<file path="src/rtl/ft_rx_deframer.sv">
// rtl/ft_rx_deframer.sv - FT RX FIFO frame deframer with cut-through payload output
//
// Hunts for SYNC_WORD in the RX FIFO stream, reads LEN, forwards LEN payload
// words to a valid/ready sink, then compares the trailing CHK word with the
// 16-bit running sum of payload bits [15:0].
//
// Ports:
//   clk, rst_n           clock, asynchronous active-low reset
//   ft_dout_i/_be_i      FIFO head word and its byte enables (first-word-fall-through)
//   ft_dout_empty_i      1 = no head word
//   ft_dout_get_o        pop head word (combinational)
//   m_data_o/m_be_o      payload word and byte enables
//   m_valid_o/m_last_o   payload valid / final payload word of the frame
//   m_ready_i            sink accepts payload word
//   frame_ok_o/_err_o    one-cycle frame status pulses
//   err_code_o           1 length, 2 checksum, 3 byte enable; held until next error
//   frame_count_o        good frame counter (wraps)

module ft_rx_deframer #(
  parameter int          BUS_WIDTH = 16,
  parameter logic [15:0] SYNC_WORD = 16'hA55A,
  parameter int          MAX_LEN   = 1024
) (
  input  logic                   clk,
  input  logic                   rst_n,
  input  logic [BUS_WIDTH-1:0]   ft_dout_i,
  input  logic [BUS_WIDTH/8-1:0] ft_dout_be_i,
  input  logic                   ft_dout_empty_i,
  output logic                   ft_dout_get_o,
  output logic [BUS_WIDTH-1:0]   m_data_o,
  output logic [BUS_WIDTH/8-1:0] m_be_o,
  output logic                   m_valid_o,
  output logic                   m_last_o,
  input  logic                   m_ready_i,
  output logic                   frame_ok_o,
  output logic                   frame_err_o,
  output logic [1:0]             err_code_o,
  output logic [15:0]            frame_count_o
);

  localparam int          BEW       = BUS_WIDTH / 8;
  localparam logic [15:0] MAX_LEN_W = 16'(MAX_LEN);

  localparam logic [1:0] ERR_LEN = 2'd1;
  localparam logic [1:0] ERR_CHK = 2'd2;
  localparam logic [1:0] ERR_BE  = 2'd3;

  typedef enum logic [1:0] {
    S_SYNC,
    S_LEN,
    S_PAYLOAD,
    S_CHECK
  } state_e;

  state_e               state_q, state_d;
  logic [15:0]          cnt_q, cnt_d;
  logic [15:0]          chk_q, chk_d;
  logic [BUS_WIDTH-1:0] m_data_q, m_data_d;
  logic [BEW-1:0]       m_be_q, m_be_d;
  logic                 m_valid_q, m_valid_d;
  logic                 m_last_q, m_last_d;
  logic                 frame_ok_q, frame_ok_d;
  logic                 frame_err_q, frame_err_d;
  logic [1:0]           err_code_q, err_code_d;
  logic [15:0]          frame_count_q, frame_count_d;
  logic                 pop;

  logic [15:0] head_word;
  logic        be_full;

  assign head_word = ft_dout_i[15:0];
  assign be_full   = &ft_dout_be_i;

  always_comb begin
    state_d       = state_q;
    cnt_d         = cnt_q;
    chk_d         = chk_q;
    m_data_d      = m_data_q;
    m_be_d        = m_be_q;
    m_valid_d     = m_valid_q;
    m_last_d      = m_last_q;
    frame_ok_d    = 1'b0;
    frame_err_d   = 1'b0;
    err_code_d    = err_code_q;
    frame_count_d = frame_count_q;
    pop           = 1'b0;

    // Acceptance retires the held word; a pop below in the same cycle
    // overrides this with the next word, which keeps 1 word/cycle.
    if (m_valid_q && m_ready_i) begin
      m_valid_d = 1'b0;
      m_last_d  = 1'b0;
    end

    case (state_q)
      S_SYNC: begin
        pop = !ft_dout_empty_i;
        if (pop && head_word == SYNC_WORD && be_full) begin
          state_d = S_LEN;
        end
      end

      S_LEN: begin
        pop = !ft_dout_empty_i;
        if (pop) begin
          if (!be_full) begin
            frame_err_d = 1'b1;
            err_code_d  = ERR_BE;
            state_d     = S_SYNC;
          end else if (head_word > MAX_LEN_W) begin
            frame_err_d = 1'b1;
            err_code_d  = ERR_LEN;
            state_d     = S_SYNC;
          end else begin
            cnt_d   = head_word;
            chk_d   = 16'd0;
            state_d = (head_word == 16'd0) ? S_CHECK : S_PAYLOAD;
          end
        end
      end

      S_PAYLOAD: begin
        // Only pop when the output register is free or being drained now.
        pop = !ft_dout_empty_i && (!m_valid_q || m_ready_i);
        if (pop) begin
          m_data_d  = ft_dout_i;
          m_be_d    = ft_dout_be_i;
          m_valid_d = 1'b1;
          m_last_d  = (cnt_q == 16'd1);
          chk_d     = chk_q + head_word;
          cnt_d     = cnt_q - 16'd1;
          if (cnt_q == 16'd1) begin
            state_d = S_CHECK;
          end
        end
      end

      S_CHECK: begin
        // Does not wait for the last payload word to drain.
        pop = !ft_dout_empty_i;
        if (pop) begin
          state_d = S_SYNC;
          if (!be_full) begin
            frame_err_d = 1'b1;
            err_code_d  = ERR_BE;
          end else if (head_word != chk_q) begin
            frame_err_d = 1'b1;
            err_code_d  = ERR_CHK;
          end else begin
            frame_ok_d    = 1'b1;
            frame_count_d = frame_count_q + 16'd1;
          end
        end
      end

      default: begin
        state_d = S_SYNC;
      end
    endcase
  end

  always_ff @(posedge clk or negedge rst_n) begin
    if (!rst_n) begin
      state_q       <= S_SYNC;
      cnt_q         <= 16'd0;
      chk_q         <= 16'd0;
      m_data_q      <= '0;
      m_be_q        <= '0;
      m_valid_q     <= 1'b0;
      m_last_q      <= 1'b0;
      frame_ok_q    <= 1'b0;
      frame_err_q   <= 1'b0;
      err_code_q    <= 2'd0;
      frame_count_q <= 16'd0;
    end else begin
      state_q       <= state_d;
      cnt_q         <= cnt_d;
      chk_q         <= chk_d;
      m_data_q      <= m_data_d;
      m_be_q        <= m_be_d;
      m_valid_q     <= m_valid_d;
      m_last_q      <= m_last_d;
      frame_ok_q    <= frame_ok_d;
      frame_err_q   <= frame_err_d;
      err_code_q    <= err_code_d;
      frame_count_q <= frame_count_d;
    end
  end

  // Gated by rst_n so the FIFO is never popped while reset is asserted.
  assign ft_dout_get_o = pop && rst_n;
  assign m_data_o      = m_data_q;
  assign m_be_o        = m_be_q;
  assign m_valid_o     = m_valid_q;
  assign m_last_o      = m_last_q;
  assign frame_ok_o    = frame_ok_q;
  assign frame_err_o   = frame_err_q;
  assign err_code_o    = err_code_q;
  assign frame_count_o = frame_count_q;

endmodule
</file>
<file path="config.mk">
export PLATFORM = ihp-sg13g2
export DESIGN_NAME = ft_rx_deframer
export DESIGN_NICKNAME = d
export VERILOG_FILES = /design/src/rtl/ft_rx_deframer.sv
export SDC_FILE = /design/constraint.sdc
export NUM_CORES = 1
export LEC_CHECK = 0
export BUFFER_PORTS_ARGS = -buffer_cell sg13g2_buf_2
export CORE_ASPECT_RATIO = 1.75
export CORE_MARGIN = 35
export CORE_UTILIZATION = 40
export CTS_BUF_LIST = sg13g2_buf_4 sg13g2_buf_8
export DETAILED_ROUTE_END_ITERATION = 8
export SYNTH_ARGS = -nofsm -noshare
export SYNTH_HDL_FRONTEND = slang
export SYNTH_SLANG_ARGS = --single-unit
</file>
<file path="constraint.sdc">
create_clock -name clk -period 6.3 [get_ports clk]
set_input_delay 0.63 -clock clk [delete_from_list [all_inputs] [get_ports clk]]
set_output_delay 0.63 -clock clk [all_outputs]
set_load 0.02 [all_outputs]
</file>
==> results of run 1 <==
## sequential cells by signal, indices dropped and copies added, names as in the netlist
signal and count:
chk_q 16, cnt_q 16, err_code_o 2, frame_count_o 16, frame_err_o 1, frame_ok_o 1, m_be_o 2, m_data_o 16
m_last_o 1, m_valid_o 1, state_q 2
## cell usage in the layout, fill, tap and decap left out, types with 11 or more instances in the layout
| master | netlist | layout |
|---|---|---|
| buf_1 | 33 | 43 |
| nand3_1 | 17 | 17 |
| inv_1 | 25 | 31 |
| nor4_1 | 12 | 12 |
| a22oi_1 | 19 | 19 |
| buf_2 | 5 | 62 |
| or2_1 | 13 | 13 |
| a21o_1 | 21 | 21 |
| a21oi_1 | 26 | 26 |
| nor3_1 | 21 | 21 |
| nor2b_1 | 11 | 11 |
| xor2_1 | 16 | 16 |
| nand2_1 | 48 | 48 |
| xnor2_1 | 23 | 23 |
| mux2_1 | 17 | 17 |
| nor2_1 | 30 | 30 |
| and2_1 | 15 | 15 |
| buf_8 | 3 | 17 |
| o21ai_1 | 57 | 57 |
| dfrbpq_1 | 74 | 74 |
## through the flow
| stage | cells | utilization, % |
|---|---|---|
| final | 617 | 45.41 |
| after global routing | 617 | 45.41 |
| after CTS | 617 | 45.41 |
| after detailed placement | 594 | 43.25 |
| after global placement | 594 | 43.25 |
| after floorplan | 536 | - |
## area by class of cell
class	instances	share of cell area, %
multi-input combinational	390	44.44
sequential	74	39.73
timing repair buffer	105	9.584
clock buffer	17	4.395
inverter	25	1.491
clock inverter	6	0.3579
## layer usage
layer,up-vias,global-route usage (%),routed length (um),share of wire (%)
Metal2,1905,14.50,9733,51
Metal5,-,0,0,0
Metal1,2059,-,-,-
Metal4,0,0.1768,1250,6.6
Metal3,185,8.088,7965,42
## critical path: cells and delay by family
family        cells  cell delay [ns]
xor+xnor          1             0.12
buf+inv           1             0.07
simple gates      8             1.70
## cells by family (layout without fill, tap and decap cells)
| group | Yosys count | in the layout | share of synthesized area, % |
|---|---|---|---|
| AOI/OAI and AO/OA | 126 | 126 | 15.31 |
| xor gates and xnor gates | 39 | 39 | 6.829 |
| buffers and inverters | 72 | 153 | 7.355 |
| DFF | 74 | 74 | 43.73 |
| muxes | 17 | 17 | 3.721 |
| and+or+nand+nor | 208 | 208 | 23.05 |
## power groups by stage
stage	logic, mW	clock network (mW)	registers [mW]
after floorplan	0.111	0	0.716
after global placement	0.144	0	0.724
after detailed placement	0.147	0	0.725
after CTS	0.148	0.338	0.719
after global routing	0.166	0.355	0.725
final	0.147	0.331	0.720
## final timing paths
path | cells after the start | to | start
max | 10 | frame_count_o[15]$_DFFE_PN0P_ | ft_dout_be_i[1]
min reg2reg | 2 | m_data_o[3]$_DFFE_PN0P_ | m_data_o[3]$_DFFE_PN0P_
min | 2 | m_data_o[3]$_DFFE_PN0P_ | m_data_o[3]$_DFFE_PN0P_
min in group asynchronous | 2 | frame_count_o[10]$_DFFE_PN0P_ | rst_n
max in group asynchronous | 6 | chk_q[5]$_DFFE_PN0P_ | rst_n
max reg2reg | 9 | frame_count_o[15]$_DFFE_PN0P_ | state_q[1]$_DFFE_PN0P_
==> out/metrics.csv, run 1 <==
metric;value;unit
Die H;260.4;um
leakage;726.9;nW
ANT cells;0;
Routed WL;18950;um
Max Slew Vio Count;0;
Yosys warning count;1;
layout cell share with drive strength beyond 1;13.45;%
Sw Share;20.59;%
Synth top area share;43.73;%
Max clock buf depth;2;
Clock transition at path regs;0.03;ns
Syn Area/Cell;15.47;um^2
CP required;6.41;ns
initial antenna violation count;0;
Max Clk Rate;414.2;MHz
first-pass GRT wire length;29070;um
vias per cell;6.724;
R2R setup slack;4.09;ns
RSZ-0062 raised after global routing;false;
fin nets;635;
Tot GR Track Use;5.541;%
Vias;4149;
total congestion overflow;0;
internal power;0.9500;mW
Final HPWL DP;15230;um
Final Cell Area;0.009125;mm^2
DRC;0;
Synth Flop Type;dfrbpq_1;
footprint of the multi-input gates;0.004055;mm^2
worst slew pin tran;0.4293;ns
fin worst setup slack;3.886;ns
Detailed Route Iter0 Violations;242;
mapped cell area;0.008290;mm^2
root buffer cell;buf_8;
worst setup path class;input pin to register;
Core Box Area;0.02009;mm^2
Hold Path Class;register to register;
clock share of power;27.6;%
Fin. Hold Viols;0;
critical path arrival;2.52;ns
TritonCTS buffer count;17;
Area Overhead vs Synth;10.07;%
status;complete, but fails checks;
area leader, netlist;dfrbpq_1;
vias in the first global route;4056;
Comb power frac;12.2;%
Fillers;1231;
crit-path cells;buf_2 -> nand4_1 -> nor4_1 -> nand3_1 -> nor4_2 -> and4_1 -> and4_2 -> and4_1 -> nand4_1 -> xnor2_1;
largest net degree at the start of global routing;17;
Worst setup SP type;input pin;
CP max stage delay;0.28;ns
Placer Congestion;0.5316;
Rows;49;
#FFs+latches synth;74;
Setup Buffers After CTS;0;
Power, Total;1.197;mW
Post-Route Setup TNS;0;ns
Psw;0.2466;mW
Avg WL per Cell;30.71;um
hold_ws;0.2800;ns
Skew-Pair Late Insertion Delay;0.23;ns
Area contributors post-synth;dfrbpq_1 (44%), o21ai_1 (6.2%), nand2_1 (4.2%);
Die ar.;0.04657;mm^2
I/O pins;63;
failing checks;fanout limit;
H-tree Lvls;4;
crit-path max FO;5;
VDD IR max;4.429;mV
Crit-path slowest cell;and4_1;
pins over their fanout limit;1;
Pwr Density;131.2;mW/mm^2
top cells by count, synth;dfrbpq_1 (74), o21ai_1 (57), nand2_1 (48);
die width;178.8;um
skew final;0.008152;ns
register area share after synthesis;43.73;%
Max Cap Viol;0;
Tap Cells;0;
Hold-fix buffers, CTS;0;
post-cts resize count;0;
Setup violations, final;0;
dpl ws;3.665;ns
CP Capture Type;register;
PortBufs;62;
register share of total power;60.1;%
FF+latch area;0.003625;mm^2
slew margin rel.;82.88;%
DR pass1 iterations;5;
CTS sink cnt;74;
Syn Nets;558;
Routed Antenna Nets;0;
starting density of the core;41.26;%
CTS tree;built;
Post-Syn Instances;536;
period utilisation layout;38.32;%
cell area after placement;0.008691;mm^2
count leader, synth;dfrbpq_1;
synth unique cells;33;
crit path time final;2.414;ns
No activity file was read; power rests on OpenSTA's default activity.
==> inputs of run 2 (changes only) <==
==> constraint.sdc (replaced) <==
create_clock -name clk -period 2.1 [get_ports clk]
set_input_delay 0.21 -clock clk [delete_from_list [all_inputs] [get_ports clk]]
set_output_delay 0.21 -clock clk [all_outputs]
set_load 0.02 [all_outputs]
==> run 2 against run 1 <==
Against the previous run:
- the flow still finishes with violations (fanout limit)
- via count grew 1.5%
- hold slack worse by 0.080 ns
- clock power increased to 3.0 times the previous value
- worst setup slack lost 3.7 ns
- global-route usage rose by 0.12 points
- critical endpoint unchanged
==> out/metrics.csv, run 2 (synthesis gave the netlist of run 1 again) <==
metric;value;unit;change
status;complete, but fails checks;;
failing checks;fanout limit;;
Die H;260.4;um;unchanged
Skew-Pair Late Insertion Delay;0.23;ns;about the same
layout cell share with drive strength beyond 1;14.22;%;+0.77 points
clock share of power;27.2;%;-0.4 points
Final HPWL DP;15700;um;+3.1%
initial antenna violation count;0;;unchanged
first-pass GRT wire length;29520;um;+1.5%
VDD IR max;9.644;mV;+120%
DRC;0;;unchanged
hold_ws;0.2001;ns;-0.07993 ns
pins over their fanout limit;1;;unchanged
Comb power frac;13.0;%;+0.8 points
most common cell after layout, fill and taps aside;dfrbpq_1;;
Max Slew Vio Count;0;;unchanged
die width;178.8;um;unchanged
root buffer cell;buf_8;;
Setup violations, final;0;;unchanged
crit-path max FO;6;;+1
vias per cell;6.651;;-1.1%
Fillers;1230;;-0.081%
crit path time final;1.926;ns;
commonest non-fill, non-tap cells in the layout;dfrbpq_1 (74), buf_2 (65), o21ai_1 (57);;
CTS tree;built;;
placed insts;610;;+2.7%
slew margin rel.;84.70;%;+1.8 points
footprint of the multi-input gates;0.004070;mm^2;+0.36%
Metal3 WL post-DR;7743;um;-2.8%
Pwr Density;387.7;mW/mm^2;+200%
Sw Share;20.53;%;-0.064 points
CP required;2.21;ns;-4.20 ns
RSZ-0062 raised after global routing;false;;
Area Overhead vs Synth;11.88;%;
Vias;4210;;+1.5%
skew final;0.006230;ns;-0.001922 ns
starting density of the core;41.26;%;unchanged
Detailed Route Iter0 Violations;265;;+9.5%
Max Clk Rate;519.2;MHz;
total congestion overflow;0;;unchanged
ANT cells;0;;unchanged
Clock transition at path regs;0.03;ns;about the same
Core Box Area;0.02009;mm^2;unchanged
largest net degree at the start of global routing;17;;unchanged
CTS sink cnt;74;;unchanged
Die ar.;0.04657;mm^2;unchanged
Metal4 WL post-DR;1777;um;+42%
Tot GR Track Use;5.656;%;+0.12 points
Avg WL per Cell;30.30;um;-1.3%
Finished Layout Cells;633;;+2.6%
WL Metal2;9658;um;-0.77%
Placer Congestion;0.5352;;+0.68%
TritonCTS buffer count;17;;unchanged
Max clock buf depth;2;;unchanged
Psw;0.7383;mW;+200%
Worst setup SP type;register;;
vias in the first global route;4219;;+4.0%
leakage;718.0;nW;-1.2%
PortBufs;62;;unchanged
Routed WL;19180;um;+1.2%
FF+latch area;0.003625;mm^2;unchanged
worst slew pin tran;0.3837;ns;-0.04569 ns
Routed Antenna Nets;0;;unchanged
DR pass1 iterations;4;;-1
Max Cap Viol;0;;unchanged
critical path arrival;2.04;ns;-0.48 ns
highest metal used;Metal4;;
I/O pins;63;;unchanged
period utilisation layout;91.71;%;
Tap Cells;0;;unchanged
Fin. Hold Viols;0;;unchanged
Hold Path Class;input pin to register;;
Hold-fix buffers, CTS;0;;unchanged
internal power;2.857;mW;+200%
H-tree Lvls;4;;unchanged
Post-Route Setup TNS;0;ns;unchanged
Power, Total;3.596;mW;+200%
Rows;49;;unchanged
CP Capture Type;register;;
worst setup path class;register to register;;
register share of total power;59.8;%;-0.3 points
fin nets;651;;+2.5%
[run 2: metal layers]
| layer | global-route usage, % | up-vias |
|---|---|---|
| Metal1 | - | 2104 |
| Metal5 | 0 | - |
| Metal4 | 0.3350 | 0 |
| Metal3 | 7.914 | 152 |
| Metal2 | 15.07 | 1954 |
[run 2: layout make-up]
class / count / area share, %
inverter: 25 / 1.467
sequential: 74 / 39.08
clock inverter: 6 / 0.3521
multi-input combinational: 390 / 43.88
clock buffer: 17 / 4.323
timing repair buffer: 121 / 10.90
[run 2: repair_timing]
| action | CTS | global route |
|---|---|---|
| setup buffers | 0 | 0 |
| resized for setup | 0 | 2 |
| setup endpoints to repair | 0 | 2 |
[run 2: path summary, 6_finish.rpt]
kind                            slack (ns)                startpoint  cells after the start                            end
worst max-delay path                  0.17      chk_q[1]$_DFFE_PN0P_                      9  frame_count_o[15]$_DFFE_PN0P_
worst min-delay path                  0.20           ft_dout_be_i[1]                      2          m_be_o[1]$_DFFE_PN0P_
worst max register to register        0.17      chk_q[1]$_DFFE_PN0P_                      9  frame_count_o[15]$_DFFE_PN0P_
worst min register to register        0.28  m_data_o[14]$_DFFE_PN0P_                      2       m_data_o[14]$_DFFE_PN0P_
max in group asynchronous             1.21                     rst_n                      4        m_data_o[8]$_DFFE_PN0P_
min in group asynchronous             0.24                     rst_n                      1          cnt_q[14]$_DFFE_PN0P_
[run 2: through the flow]
stage                     utilization, %  area [um^2]  setup WS, ns
after floorplan                        -         8290       0.09165
after global placement             43.93         8827        0.1153
after detailed placement           43.93         8827       0.09768
after CTS                          46.09         9261        0.1653
after global routing               46.16         9275       0.01786
final                              46.16         9275        0.1741
[run 2: worst max-delay path: stages (launching register included)]
cell	delay [ns]
dfrbpq_1	0.23
xnor2_1	0.18
and4_1	0.23
nand3_1	0.11
nor4_2	0.15
and4_1	0.21
and4_2	0.21
and4_1	0.22
nand4_1	0.15
xnor2_1	0.11
[run 2: power by group through the flow]
stage	combinational, mW	clock (mW)	sequential (mW)
floorplan	0.332	0	2.15
global placement	0.453	0	2.16
detailed placement	0.466	0	2.17
CTS	0.468	0.995	2.15
global route	0.521	1.05	2.16
finish	0.467	0.979	2.15
==> inputs of run 3 (changes only) <==
--- a/config.mk
+++ b/config.mk
@@ -7,7 +7,6 @@
 export LEC_CHECK = 0
 export BUFFER_PORTS_ARGS = -buffer_cell sg13g2_buf_2
 export CORE_ASPECT_RATIO = 1.75
-export CORE_MARGIN = 35
 export CORE_UTILIZATION = 40
 export CTS_BUF_LIST = sg13g2_buf_4 sg13g2_buf_8
 export DETAILED_ROUTE_END_ITERATION = 8
==> run 3 against run 2 <==
Against the previous run:
- the flow still finishes with violations (fanout limit)
- worst setup slack worse by 0.066 ns
- non-clock buffer count decreased by 2
- critical path depth unchanged
- global-route usage increased by 2.0 points
- register-to-register slack got worse by 0.07 ns
- routed wire length fell by 5.7%
- combinational power fell by 0.9%
- total power increased by 0.16%
- sequential power about the same
- core utilization down 1.1 points
- clock power increased by 1%
- clock skew about the same
- critical path type unchanged
- largest power group unchanged
==> out/metrics.csv, run 3 (synthesis gave the netlist of run 1 again) <==
metric;value;unit;change
Routed WL;18090;um;-5.7%
Area Overhead vs Synth;11.49;%;
period utilisation layout;94.86;%;+3.1 points
I/O pins;63;;unchanged
crit-path cells;nand4_1 -> nor4_2 -> nand3_1 -> nor4_2 -> and4_1 -> and4_2 -> and4_1 -> nand4_1 -> xnor2_1;;
leakage;745.8;nW;+3.9%
Fillers;1253;;+1.9%
crit-path max FO;7;;+1
hold wc startpoint;ft_dout_be_i[0];;
status;complete, but fails checks;;
CTS tree;built;;
total congestion overflow;0;;unchanged
DRC;0;;unchanged
internal power;2.858;mW;about the same
footprint of the multi-input gates;0.004066;mm^2;about the same
VDD IR max;8.307;mV;-14%
Die ar.;0.03242;mm^2;-30%
placed insts;607;;-0.49%
CP max stage delay;0.25;ns;+0.02 ns
CP required;2.21;ns;about the same
WP depth;9;;unchanged
initial antenna violation count;0;;unchanged
Routed Antenna Nets;0;;unchanged
Finished Layout Cells;631;;-0.32%
final core occ;45.08;%;-1.1 points
CP Capture Type;register;;
Max Slew Vio Count;0;;unchanged
Max Clk Rate;502.0;MHz;-3.3%
Final HPWL DP;14300;um;-8.9%
Metal3 WL post-DR;7023;um;-9.3%
Avg WL per Cell;28.67;um;-5.4%
Skew-Pair Late Insertion Delay;0.23;ns;about the same
r2r endpoint;frame_count_o[15]$_DFFE_PN0P_;;
skew final;0.006313;ns;+0.00008324 ns
vias per cell;6.748;;+1.5%
Crit-path slowest cell;dfrbpq_1;;
crit path time final;1.992;ns;+0.06612 ns
Tot GR Track Use;7.626;%;+2.0 points
layout cell share with drive strength beyond 1;13.79;%;-0.43 points
Max Cap Viol;0;;unchanged
worst setup path class;register to register;;
WHS Path Cells;2;;unchanged
pins over their fanout limit;1;;unchanged
critical path arrival;2.11;ns;+0.07 ns
FF+latch area;0.003625;mm^2;unchanged
vias in the first global route;4030;;-4.5%
WL Metal2;9484;um;-1.8%
Clock transition at path regs;0.03;ns;about the same
largest net degree at the start of global routing;17;;unchanged
worst slew pin tran;0.4152;ns;+0.03159 ns
Setup violations, final;0;;unchanged
failing checks;fanout limit;;
Worst Path Buf+Inv;0;;unchanged
TritonCTS buffer count;17;;unchanged
first-pass GRT wire length;27360;um;-7.3%
ANT cells;0;;unchanged
Vias;4258;;+1.1%
Core Box Area;0.02050;mm^2;+2.0%
Detailed Route Iter0 Violations;340;;+28%
Psw;0.7436;mW;+0.71%
Worst R2R Path Depth;9;;unchanged
most common cell after layout, fill and taps aside;dfrbpq_1;;
CP delay by family, top;simple AND/OR/NAND/NOR gates;;
highest metal used;Metal5;;
PortBufs;62;;unchanged
Hold Crit Endpoint;m_be_o[0]$_DFFE_PN0P_;;
root buffer cell;buf_8;;
Fin. Hold Viols;0;;unchanged
Tap Cells;0;;unchanged
Rows;50;;+2.0%
Worst setup SP type;register;;
Hold Path Class;input pin to register;;
RR Startpoint;state_q[1]$_DFFE_PN0P_;;
Max clock buf depth;2;;unchanged
Die H;225.4;um;-13%
register share of total power;59.6;%;-0.2 points
CTS sink cnt;74;;unchanged
starting density of the core;40.43;%;-0.83 points
Pwr Density;389.7;mW/mm^2;+0.52%
die width;143.8;um;-20%
hold_ws;0.1921;ns;-0.007957 ns
Comb power frac;12.9;%;about the same
fin nets;649;;-0.31%
clock share of power;27.5;%;+0.3 points
DR pass1 iterations;4;;unchanged
R2R setup slack;0.11;ns;-0.07 ns
Sw Share;20.64;%;+0.11 points
Placer Congestion;0.4875;;-8.9%
Metal4 WL post-DR;1573;um;-11%
H-tree Lvls;4;;unchanged
commonest non-fill, non-tap cells in the layout;dfrbpq_1 (74), buf_2 (65), o21ai_1 (57);;
slew margin rel.;83.44;%;-1.3 points
[run 3: area by class of cell]
type                    instances  share of cell area, %
inverters                      25                  1.472
clock inverters                 6                 0.3534
clock buffers                  17                  4.338
multi-input cells             390                  43.99
repair buffers                119                  10.62
flip-flops and latches         74                  39.22
[run 3: per-stage QoR]
stage	total power, mW	TNS [ns]	area (um^2)	setup slack (ns)
6_report	3.602	0	9243	0.1080
3_5_place_dp	2.620	0	8791	0.05683
3_3_place_gp	2.609	0	8791	0.09881
5_1_grt	3.736	-0.03597	9243	-0.03597
2_1_floorplan	2.480	0	8290	0.09165
4_1_cts	3.616	0	9224	0.09130
[run 3: routing by layer]
layer	up-vias	global-route usage, %
Metal4	4	0.9292
Metal2	1961	20.39
Metal1	2100	-
Metal5	-	0
Metal3	193	10.18
[run 3: how the worst max path moves through the flow]
stage | startpoint | endpoint
2_1_floorplan | ft_dout_i[2] | frame_count_o[15]$_DFFE_PN0P_
3_3_place_gp | ft_dout_be_i[1] | frame_count_o[15]$_DFFE_PN0P_
3_5_place_dp | ft_dout_i[14] | frame_count_o[15]$_DFFE_PN0P_
4_1_cts | state_q[1]$_DFFE_PN0P_ | frame_count_o[15]$_DFFE_PN0P_
5_1_grt | state_q[1]$_DFFE_PN0P_ | frame_count_o[15]$_DFFE_PN0P_
6_report | state_q[1]$_DFFE_PN0P_ | frame_count_o[15]$_DFFE_PN0P_
[run 3: what timing repair did]
action,CTS,global route
gates resized for setup,0,1
hold buffers,0,0
endpoints found under the setup margin,0,2
setup buffers,0,1
[run 3: power by group through the flow]
stage	combinational (mW)	sequential [mW]	clock, mW
3_3_place_gp	0.449	2.16	0
6_report	0.463	2.15	0.991
5_1_grt	0.511	2.16	1.07
4_1_cts	0.459	2.15	1.01
3_5_place_dp	0.458	2.16	0
2_1_floorplan	0.332	2.15	0
